--- config.mk ---
export PLATFORM = asap7
export DESIGN_NAME = cpu_hazard_ctrl
export DESIGN_NICKNAME = d
export VERILOG_FILES = /design/src/rtl/cpu_hazard_ctrl.sv
export SDC_FILE = /design/constraint.sdc
export NUM_CORES = 1
export LEC_CHECK = 0
export BUFFER_PORTS_ARGS = -buffer_cell BUFx4_ASAP7_75t_R
export CAP_MARGIN = 0
export CORE_MARGIN = 1.5
export CORE_UTILIZATION = 30
export CORNER = TC
export CTS_BUF_LIST = BUFx4_ASAP7_75t_R
export DETAILED_ROUTE_END_ITERATION = 10
export GPL_ROUTABILITY_DRIVEN = 0
export SYNTH_ARGS = -nofsm -noshare
export SYNTH_HDL_FRONTEND = slang
export SYNTH_SLANG_ARGS = --single-unit
--- constraint.sdc ---
# times in ps, capacitances in fF
create_clock -name clk -period 530 [get_ports clk]
set_input_delay 79.5 -clock clk [delete_from_list [all_inputs] [get_ports clk]]
set_output_delay 79.5 -clock clk [all_outputs]
set_load 5 [all_outputs]
--- src/rtl/cpu_hazard_ctrl.sv ---
// Decode-side hazard controller: scoreboard of in-flight destinations, RAW stall or
// bypass select, counter-based jump/branch stall and a saturating stall-cycle counter.

module cpu_hazard_match #(
  parameter int REG_W       = 4,
  parameter int ZERO_REG_HW = 0
) (
  input  logic             valid,
  input  logic [REG_W-1:0] dst,
  input  logic [REG_W-1:0] src,
  input  logic             src_en,
  output logic             hit
);
  assign hit = src_en & valid & (dst == src) & ~((ZERO_REG_HW != 0) && (src == '0));
endmodule

module cpu_hazard_ctrl #(
  parameter int NUM_REGS        = 16,
  parameter int PIPE_DEPTH      = 3,
  parameter int JB_FLUSH_CYCLES = 2,
  parameter int FWD_EN          = 0,
  parameter int ZERO_REG_HW     = 0,
  localparam int REG_W          = $clog2(NUM_REGS),
  localparam int FW_W           = $clog2(PIPE_DEPTH + 1)
) (
  input  logic             clk,
  input  logic             rst,
  input  logic             id_valid,
  input  logic [REG_W-1:0] id_src_a,
  input  logic [REG_W-1:0] id_src_b,
  input  logic             id_src_a_en,
  input  logic             id_src_b_en,
  input  logic [REG_W-1:0] id_dst,
  input  logic             id_dst_en,
  input  logic             id_is_load,
  input  logic             id_is_jb,
  input  logic             br_resolve,
  input  logic             flush,
  output logic             rw_stall,
  output logic             jb_stall,
  output logic             stall,
  output logic [FW_W-1:0]  fwd_a,
  output logic [FW_W-1:0]  fwd_b,
  output logic [15:0]      stall_cnt
);
  localparam bit FWD_MODE = (FWD_EN != 0);
  localparam int JB_W = (JB_FLUSH_CYCLES > 0) ? $clog2(JB_FLUSH_CYCLES + 1) : 1;
  localparam logic [JB_W-1:0] JB_LOAD = JB_W'(JB_FLUSH_CYCLES);

  typedef struct packed {
    logic             valid;
    logic [REG_W-1:0] dst;
  } entry_t;

  entry_t [PIPE_DEPTH-1:0] ent;
  // Only the youngest entry's load flag can ever cause a load-use stall.
  logic                    ld0;
  logic [PIPE_DEPTH-1:0]   hit_a, hit_b;
  logic [FW_W-1:0]         idx_a, idx_b;
  logic [JB_W-1:0]         jb_cnt;
  logic                    issue, load_use;

  for (genvar g = 0; g < PIPE_DEPTH; g++) begin : g_ent
    cpu_hazard_match #(.REG_W(REG_W), .ZERO_REG_HW(ZERO_REG_HW)) u_ma (
      .valid(ent[g].valid), .dst(ent[g].dst), .src(id_src_a), .src_en(id_src_a_en), .hit(hit_a[g]));
    cpu_hazard_match #(.REG_W(REG_W), .ZERO_REG_HW(ZERO_REG_HW)) u_mb (
      .valid(ent[g].valid), .dst(ent[g].dst), .src(id_src_b), .src_en(id_src_b_en), .hit(hit_b[g]));
  end

  // Scan oldest to youngest so the youngest hit overwrites.
  always_comb begin
    idx_a = '0;
    idx_b = '0;
    for (int i = PIPE_DEPTH - 1; i >= 0; i--) begin
      if (hit_a[i]) idx_a = FW_W'(i + 1);
      if (hit_b[i]) idx_b = FW_W'(i + 1);
    end
  end

  assign load_use = (hit_a[0] | hit_b[0]) & ld0;
  assign rw_stall = id_valid & (FWD_MODE ? load_use : ((|hit_a) | (|hit_b)));
  assign jb_stall = (jb_cnt != '0);
  assign stall    = rw_stall | jb_stall;
  assign fwd_a    = FWD_MODE ? idx_a : '0;
  assign fwd_b    = FWD_MODE ? idx_b : '0;
  assign issue    = id_valid & ~stall & ~flush;

  always_ff @(posedge clk) begin
    if (rst) begin
      ent <= '0;
      ld0 <= 1'b0;
    end else begin
      ent[0].valid <= issue & id_dst_en;
      ent[0].dst   <= id_dst;
      ld0          <= issue & id_dst_en & id_is_load;
      // flush kills the instruction currently in stage 0 as it moves on
      for (int i = 1; i < PIPE_DEPTH; i++)
        ent[i] <= (i == 1 && flush) ? '0 : ent[i-1];
    end
  end

  always_ff @(posedge clk) begin
    if (rst)                       jb_cnt <= '0;
    else if (issue && id_is_jb)    jb_cnt <= JB_LOAD;
    else if (br_resolve || flush)  jb_cnt <= '0;
    else if (jb_cnt != '0)         jb_cnt <= jb_cnt - JB_W'(1);
  end

  always_ff @(posedge clk) begin
    if (rst)                                   stall_cnt <= '0;
    else if (stall && id_valid && !(&stall_cnt)) stall_cnt <= stall_cnt + 16'd1;
  end
endmodule
==> metrics, run 1 <==
Compound-Gate Fraction of Synth Area 10.4%; Core ar. 81.3 sq um; post-DP HPWL 375 microns; CP Buf/Inv Count 2; top cell type by total area after synthesis DFFHQNx1; total gr overflow 0; Starting DRT DRC Count 30; # rows 33; Via density 5.56; Max VDD drop 1.19 mV; count leader, synth DFFHQNx1; Post-Syn Area per Cell 0.132 sq um; flop-to-flop setup slack 195 ps; CP required 451 ps; max_cap viols 0; Synth Cell Area 25.3 sq um; Synth warnings 1; Synth cell types 29; Synth Register Bits 33; CP Capture Type primary output; Tot Pwr 140 uW; Max stage delay on crit path 66 ps; Detailed Routing Iterations Pass 1 2; Power Density 4490 mW/mm^2; Starting Density 31.1%; Synth top area share 38.0%; share of cells above drive strength 1 41.2%; Final Hold Viols 0; CP Launch Type flop; ys async rst share 0%; final setup TNS 0 ps; P_leak 0.0283 uW; setup bufs post-CTS 0; post-CTS resize count 0; die area 148 sq um; fmax 2340 MHz; Setup-failing EPs final 0; worst slew pin tran 112 ps; nets 254; clock skew 3.28 ps; CP top delay family simple AND/OR/NAND/NOR gates; IO Port Bufs 39; main combinational cell family by area after synthesis simple AND/OR/NAND/NOR gates; via count 1661; wire length per cell 1.56 microns; XOR/XNOR share of the synthesized area 16.5%; DRT antenna net count 0; Seq/Total Area, Yosys 38.0%; simple-gate share of the synthesized area 27.6%; HP Class input pin to flop; DP Cell Count 291; largest net degree at the start of global routing 18; Die X 12.2 microns; Max FO, Critical Path 5; diode count 0; clk sinks 33; Die Span Y 12.2 microns; Finished Layout Cells 299; Worst Setup Path Type flop to primary output; clock edge transition at the registers on the reported setup and hold paths 21 ps; utilization after layout 38.5%; outcome complete, no violations; Worst Path Arrival 348 ps; clock tree from TritonCTS done; Max clock buf depth 2; period utilization 80.7%; slowest CP cell DFFHQNx1; root buffer cell BUFx4; CP Cell Sequence XOR2x2 -> AND3x1 -> AO22x1 -> OR5x1 -> AND2x2 -> NOR2x1 -> INVx1 -> BUFx4; Clock Latency Late Sink 54 ps; crit path time final 428 ps; Routed WL 465 microns; area share of fa/ha/maj cells after synthesis 0%; H-tree Lvls 2; Post-Synthesis Cells 192; number of top-level pins 45; prevailing post-synth register cell DFFHQNx1; GRT Overall Usage 3.93%; vias in the first global route 1652; DR DRC count 0; max_slew headroom 65.0%; CTS Buf Count 5; top cells by area, synth DFFHQNx1 (38%), XOR2x2 (15%), NOR2x1 (6.6%), AND3x1 (5.5%), INVx1 (4.1%); Final Max Slew Viols 0; first-pass GRT wire length 755 microns; Hold-fix buffers, CTS 0; RSZ-0062 raised after global routing false; P&R area growth vs syn 23.6%; most common library cells after synthesis DFFHQNx1 (33), INVx1 (24), XOR2x2 (24)
==> worst reg2reg max path: cells and delay by family, from the launching register on <==
kind               cells  stage delay (ps)
and+or+nand+nor        5              185
AOI/OAI and AO/OA      2               73
DFF                    1               68
==> power by group <==
group | leakage [uW] | switching [uW] | total (uW) | internal, uW
logic | 0.0202 | 7.61 | 18.3 | 10.7
clock network | 0.000844 | 24.9 | 46.5 | 21.6
registers | 0.00728 | 1.19 | 75.6 | 74.4
total | 0.0283 | 33.7 | 140 | 107
==> routing by layer <==
layer | wire length [microns] | part of all wire, % | track usage (%)
M7 | 0 | 0 | 0
M5 | 28 | 6.0 | 1.67
M4 | 37 | 8.0 | 1.91
M3 | 210 | 45 | 7.34
M2 | 189 | 41 | 8.37
M6 | 0 | 0 | 0
==> worst paths after layout <==
| path | depth (start not counted) | to | startpoint |
|---|---|---|---|
| worst max-delay path | 8 | stall | ent[1] |
| worst min-delay path | 2 | ent[4] | id_dst_en |
| worst min register to register | 1 | ent[14] | ent[9] |
| worst max register to register | 7 | stall_cnt[10] | stall_cnt[0] |
==> per-stage QoR <==
stage,hold slack (ps),setup WS [ps],instance area (sq um)
floorplan,53.1,169,25.4
global placement,53.8,125,30.5
detailed placement,54.1,125,30.5
CTS,47.5,101,31.3
global route,46.3,90.9,31.3
finish,47.9,102,31.3
==> area by class of cell <==
type | count | area, sq um
fillers | 424 | 50.0
multi-input cells | 125 | 13.8
tie cells | 4 | 0.175
clock inverters | 2 | 0.131
clock buffers | 6 | 0.612
well taps | 66 | 1.92
flip-flops and latches | 33 | 9.62
repair buffers | 39 | 3.98
inverters | 24 | 1.05
==> placed cells by master, fill, tap and decap left out, types with 3 or more instances in the layout <==
cell / count
OR2x2: 5
AO21x1: 8
AND3x1: 16
TIELOx1: 4
OR3x1: 3
DFFHQNx1: 33
AND2x2: 10
INVx1: 24
NAND2x1: 5
XOR2x2: 24
AND4x1: 6
OR4x1: 5
OA21x2: 5
OA211x2: 3
NOR2x1: 19
BUFx4: 45
==> cells by family after synthesis <==
| family | after synthesis |
|---|---|
| compound gates | 24 |
| xor+xnor | 26 |
| other cells | 1 |
| flops | 33 |
| simple gates | 75 |
| buf+inv | 33 |
==> sequential cells by signal, summed over array words and instances (netlist names) <==
name / flops
stall_cnt: 16
ent: 15
jb_cnt: 2
Power figures use the tool's default switching activity.
==> run 2, diff against run 1 <==
==> constraint.sdc (replaced) <==
# times in ps, capacitances in fF
create_clock -name clk -period 400 [get_ports clk]
set_input_delay 60 -clock clk [delete_from_list [all_inputs] [get_ports clk]]
set_output_delay 60 -clock clk [all_outputs]
set_load 5 [all_outputs]
==> run 2 against run 1 <==
Net effect: sequential share of layout area down 0.45 points; clock power up 32%; flip-flop and latch count is the same; combinational power is 40% higher; first-iteration DRC count increased by 6.7%; hold slack worse by 20 ps; largest power group unchanged; critical path depth did not move; core utilization grew 0.57 points.
==> metrics, run 2 (synthesis results as in run 1) <==
Die Span Y 12.2 microns; Hold Path Sink ent[4]; HP Class input pin to flop; nets 259; Worst Setup Path Type flop to primary output; leading cell type in the layout, fill and taps excluded BUFx4; Starting Density 31.1%; crit path time final 390 ps; switching share of power 24.0%; Sw Pwr 44.9 uW; FILL cells 412; max_slew headroom 64.9%; Comb power frac 13.7%; vias in the first global route 1651; CTS Buf Count 5; CP Capture Type primary output; diode count 0; Final Hold Slack 27.5 ps; M4 usage 2.02%; flop-to-flop setup slack 63 ps; Die X 12.2 microns; Via density 5.52; H-tree Lvls 2; first-pass GRT wire length 769 microns; IO Port Bufs 39; Starting DRT DRC Count 32; period utilization 97.5%; RSZ-0062 raised after global routing true; Routed WL 472 microns; Hold Path Stages 2; via count 1679; Max clock buf depth 2; sequential power share 53.5%; # rows 33; Most Crowded Layer GR M2; clock edge transition at the registers on the reported setup and hold paths 21 ps; total gr overflow 0; DRT antenna net count 0; Max FO, Critical Path 5; Worst Path Arrival 330 ps; most frequent cells in the layout BUFx4 (44), DFFHQNx1 (33), INVx1 (24), XOR2x2 (24), NOR2x1 (19); number of top-level pins 45; GRT Overall Usage 4.05%; Final Max Slew Viols 0; r2r worst-path depth 7; DR DRC count 0; clock skew 3.15 ps; largest registers stall_cnt x16, ent x15, jb_cnt x2; outcome complete, no violations; Min-Delay Startpoint id_dst_en; CP Launch Type flop; Setup-failing EPs final 0; largest net degree at the start of global routing 18; placed inst area 30.5 sq um; P_leak 0.0292 uW; M2 global-route usage 8.76%; Final Hold Viols 0; design area 31.7 sq um; Clock Power Share 32.8%; Max VDD drop 1.41 mV; Core ar. 81.3 sq um; Detailed Routing Iterations Pass 1 2; wire length per cell 1.55 microns; R2R Path End stall_cnt[10]; Power Density 5880 mW/mm^2; max FFs per register 16; register area 9.62 sq um; worst slew pin tran 112 ps; P&R area growth vs syn 25.5%; max_cap viols 0; reg2reg start stall_cnt[0]; Multi-input gate area 13.8 sq um; share of cells above drive strength 1 42.4%; clock tree from TritonCTS done; Most flops, register stall_cnt; post-DP HPWL 376 microns; M3 GRT Util 7.38%; root buffer cell BUFx4; fmax 2560 MHz; clk sinks 33; die area 148 sq um; Hold-fix buffers, CTS 0; utilization after layout 39.0%; CP required 340 ps; Clock Latency Late Sink 55 ps; P_int 142 uW
[run 2: changes by cell type in the layout (fill, tap and decap cells not counted), sizes merged]
cell  before  now
BUF       45   50
[run 2: critical path, stage by stage (launching register included)]
cell	delay (ps)
DFFHQNx1	63
XOR2x2	32
AND3x1	16
AO22x1	25
OR5x1	56
AND2x2	32
NOR2x1	15
INVx1	13
BUFx6f	21
[run 2: final cells by class]
type                    instances  share of cell area (%)
clock buffers                   6                    1.93
clock inverters                 2                   0.367
inverters                      24                    3.31
multi-input cells             125                    43.4
flip-flops and latches         33                    30.3
well taps                      66                    6.06
tie cells                       4                   0.551
repair buffers                 44                    14.1
[run 2: layer usage]
| layer | wire length (microns) | up-vias | share of wire (%) |
|---|---|---|---|
| M1 | - | 710 | - |
| M2 | 190 | 868 | 40 |
| M3 | 213 | 74 | 45 |
| M4 | 39 | 27 | 8.3 |
| M5 | 29 | 0 | 6.1 |
| M6 | 0 | 0 | 0 |
| M7 | 0 | - | 0 |
[run 2: power groups by stage]
stage                     clock network, uW  logic [uW]  registers, uW
after global placement                    0        24.4            104
after CTS                              62.6        25.7           99.9
final                                  61.2        25.6           99.9
after detailed placement                  0        24.5            104
after global routing                   65.9        26.9           99.9
after floorplan                           0        16.8            104
[run 2: how the worst max path moves through the flow]
stage | startpoint | end | slack (ps) | depth (start not counted)
final | ent[2] | stall | 10 | 8
after global placement | id_src_a[1] | stall | 34 | 9
after global routing | ent[2] | stall | -4 | 8
after floorplan | ent[2] | stall | 71 | 7
after detailed placement | id_src_a[1] | stall | 35 | 9
after CTS | ent[2] | stall | 0.6 | 8
[run 2: metrics by stage]
step | setup WS (ps) | instances | TNS [ps] | total power [uW]
2_1_floorplan | 71.0 | 195 | 0 | 121
3_3_place_gp | 34.4 | 291 | 0 | 129
3_5_place_dp | 34.7 | 291 | 0 | 129
4_1_cts | 0.643 | 303 | 0 | 188
5_1_grt | -3.56 | 304 | -3.56 | 193
6_report | 10.0 | 304 | 0 | 187
[run 2: repair_timing]
item	in CTS	in global routing
pin swaps	1	5
setup buffers	4	1
endpoints found under the hold margin	0	0
resized for setup	0	2
endpoints found under the setup margin	1	1
==> run 3, diff against run 2 <==
--- a/config.mk
+++ b/config.mk
@@ -10,7 +10,6 @@
 export CORE_MARGIN = 1.5
 export CORE_UTILIZATION = 30
 export CORNER = TC
-export CTS_BUF_LIST = BUFx4_ASAP7_75t_R
 export DETAILED_ROUTE_END_ITERATION = 10
 export GPL_ROUTABILITY_DRIVEN = 0
 export SYNTH_ARGS = -nofsm -noshare
==> run 3 against run 2 <==
Net effect: clock skew increased by 1.2 ps; combinational power barely moved; total power is 3.9% higher; final area increased by 0.37%; largest cell class unchanged; critical path depth did not move; die area did not move; count of clock-buffer cells in the layout increased by 2; sequential share of layout area fell by 0.11 points; flip-flop and latch count unchanged; worst setup slack lost 1.3 ps; sequential power is essentially flat.
==> metrics, run 3 (synthesis results as in run 1) <==
outcome complete, no violations; period utilization 97.8%; # rows 33; Multi-input gate area 13.8 sq um; number of top-level pins 45; most frequent cells in the layout BUFx4 (38), DFFHQNx1 (33), INVx1 (24), XOR2x2 (24), NOR2x1 (19); Via density 5.56; fmax 2560 MHz; DRT antenna net count 0; utilization after layout 39.2%; routed wl M3 214 microns; clock tree from TritonCTS done; CP Cell Sequence XOR2x2 -> AND3x1 -> AO22x1 -> OR5x1 -> AND2x2 -> NOR2x1 -> INVx1 -> BUFx6f; largest registers stall_cnt x16, ent x15, jb_cnt x2; largest net degree at the start of global routing 18; Clock Latency Late Sink 51 ps; nets 259; Starting DRT DRC Count 35; leading cell type in the layout, fill and taps excluded BUFx4; clock edge transition at the registers on the reported setup and hold paths 32 ps; die area 148 sq um; Hold-fix buffers, CTS 0; post-DP HPWL 376 microns; RSZ-0062 raised after global routing true; Core ar. 81.3 sq um; DR DRC count 0; setup slack at placement 34.7 ps; FILL cells 415; wire length per cell 1.55 microns; diode count 0; via count 1691; Clock Power Share 35.5%; CP Launch Type flop; IO Port Bufs 39; HP Class input pin to flop; Routed WL 471 microns; Max clock buf depth 2; Starting Density 31.1%; P_int 149 uW; worst slew pin tran 113 ps; Comb power frac 13.2%; max FFs per register 16; Final Hold Viols 0; Worst Path Arrival 331 ps; CP required 340 ps; CTS Buf Count 5; Most flops, register stall_cnt; CP Buf/Inv Count 2; Worst Setup Path Type flop to primary output; Max VDD drop 1.42 mV; max_slew headroom 64.8%; Finished Layout Cells 304; slowest CP cell DFFHQNx1; Final Max Slew Viols 0; Die Span Y 12.2 microns; switching share of power 23.0%; Die X 12.2 microns; CP Capture Type primary output; Max stage delay on crit path 66 ps; total gr overflow 0; Detailed Routing Iterations Pass 1 2; register area 9.62 sq um; GRT Overall Usage 4.00%; first-pass GRT wire length 764 microns; P_leak 0.0294 uW; Max FO, Critical Path 5; clk sinks 33; slack of the critical path 8.71 ps; max_cap viols 0; Setup-failing EPs final 0; CP top delay family simple AND/OR/NAND/NOR gates; Power Density 6090 mW/mm^2; root buffer cell BUFx2; clock skew 4.40 ps; sequential power share 51.3%; share of cells above drive strength 1 42.4%; vias in the first global route 1655; DP Cell Count 291; M2 Wirelength 191 microns; P&R area growth vs syn 25.9%; H-tree Lvls 2; crit path time final 391 ps; WL M4 38 microns; Sw Pwr 44.7 uW
[run 3: cell types whose count changed in the layout (fill, tap and decap cells not counted), sizes merged]
| cell | change |
|---|---|
| INV | -2 |
| BUF | +2 |
[run 3: stage by stage]
| step | instance area [sq um] | power (uW) | hold slack [ps] | TNS, ps |
|---|---|---|---|---|
| floorplan | 25.4 | 121 | 53.1 | 0 |
| global placement | 30.5 | 129 | 53.7 | 0 |
| detailed placement | 30.5 | 129 | 54.1 | 0 |
| CTS | 31.7 | 195 | 26.4 | 0 |
| global route | 31.9 | 199 | 24.7 | -5.09 |
| finish | 31.9 | 194 | 27.8 | 0 |
[run 3: layer usage]
metal / vias up / track usage, % / part of all wire [%]
M7: - / 0 / 0
M6: 0 / 0 / 0
M5: 0 / 1.51 / 5.9
M4: 27 / 2.02 / 8.1
M3: 68 / 7.38 / 45
M2: 886 / 8.72 / 41
M1: 710 / - / -
[run 3: power groups by stage]
| stage | combinational (uW) | sequential (uW) | clock (uW) |
|---|---|---|---|
| 6_report | 25.6 | 99.6 | 68.8 |
| 2_1_floorplan | 16.8 | 104 | 0 |
| 4_1_cts | 25.7 | 99.6 | 70.0 |
| 3_3_place_gp | 24.4 | 104 | 0 |
| 3_5_place_dp | 24.5 | 104 | 0 |
| 5_1_grt | 26.9 | 99.6 | 73.0 |
[run 3: area by class of cell]
type                            instances  share of cell area [%]
Tap cell                               66                    6.04
Inverter                               24                    3.30
Multi-Input combinational cell        125                    43.2
Tie cell                                4                   0.549
Sequential cell                        33                    30.2
Timing Repair Buffer                   44                    14.0
Clock buffer                            8                    2.65
[run 3: repair_timing]
action,CTS,global route
hold endpoints to repair,0,0
resized for setup,0,2
setup buffers,4,1
pin swaps,1,5
endpoints found under the setup margin,1,1
[run 3: worst reg2reg max path, stage by stage (launching register included)]
cell,delay [ps]
DFFHQNx1,71
OR4x1,56
OR5x1,54
NOR2x1,21
AOI21x1,18
OA211x2,54
NAND3x1,26
AND3x2,30
[run 3: path summary, 6_finish.rpt]
| check | cells past startpoint | slack, ps | end | startpoint |
|---|---|---|---|---|
| worst min-delay path | 2 | 28 | ent[4] | id_dst_en |
| worst min register to register | 1 | 53 | ent[14] | ent[9] |
| worst max register to register | 7 | 61 | stall_cnt[10] | stall_cnt[0] |
| worst max-delay path | 8 | 9 | stall | ent[2] |
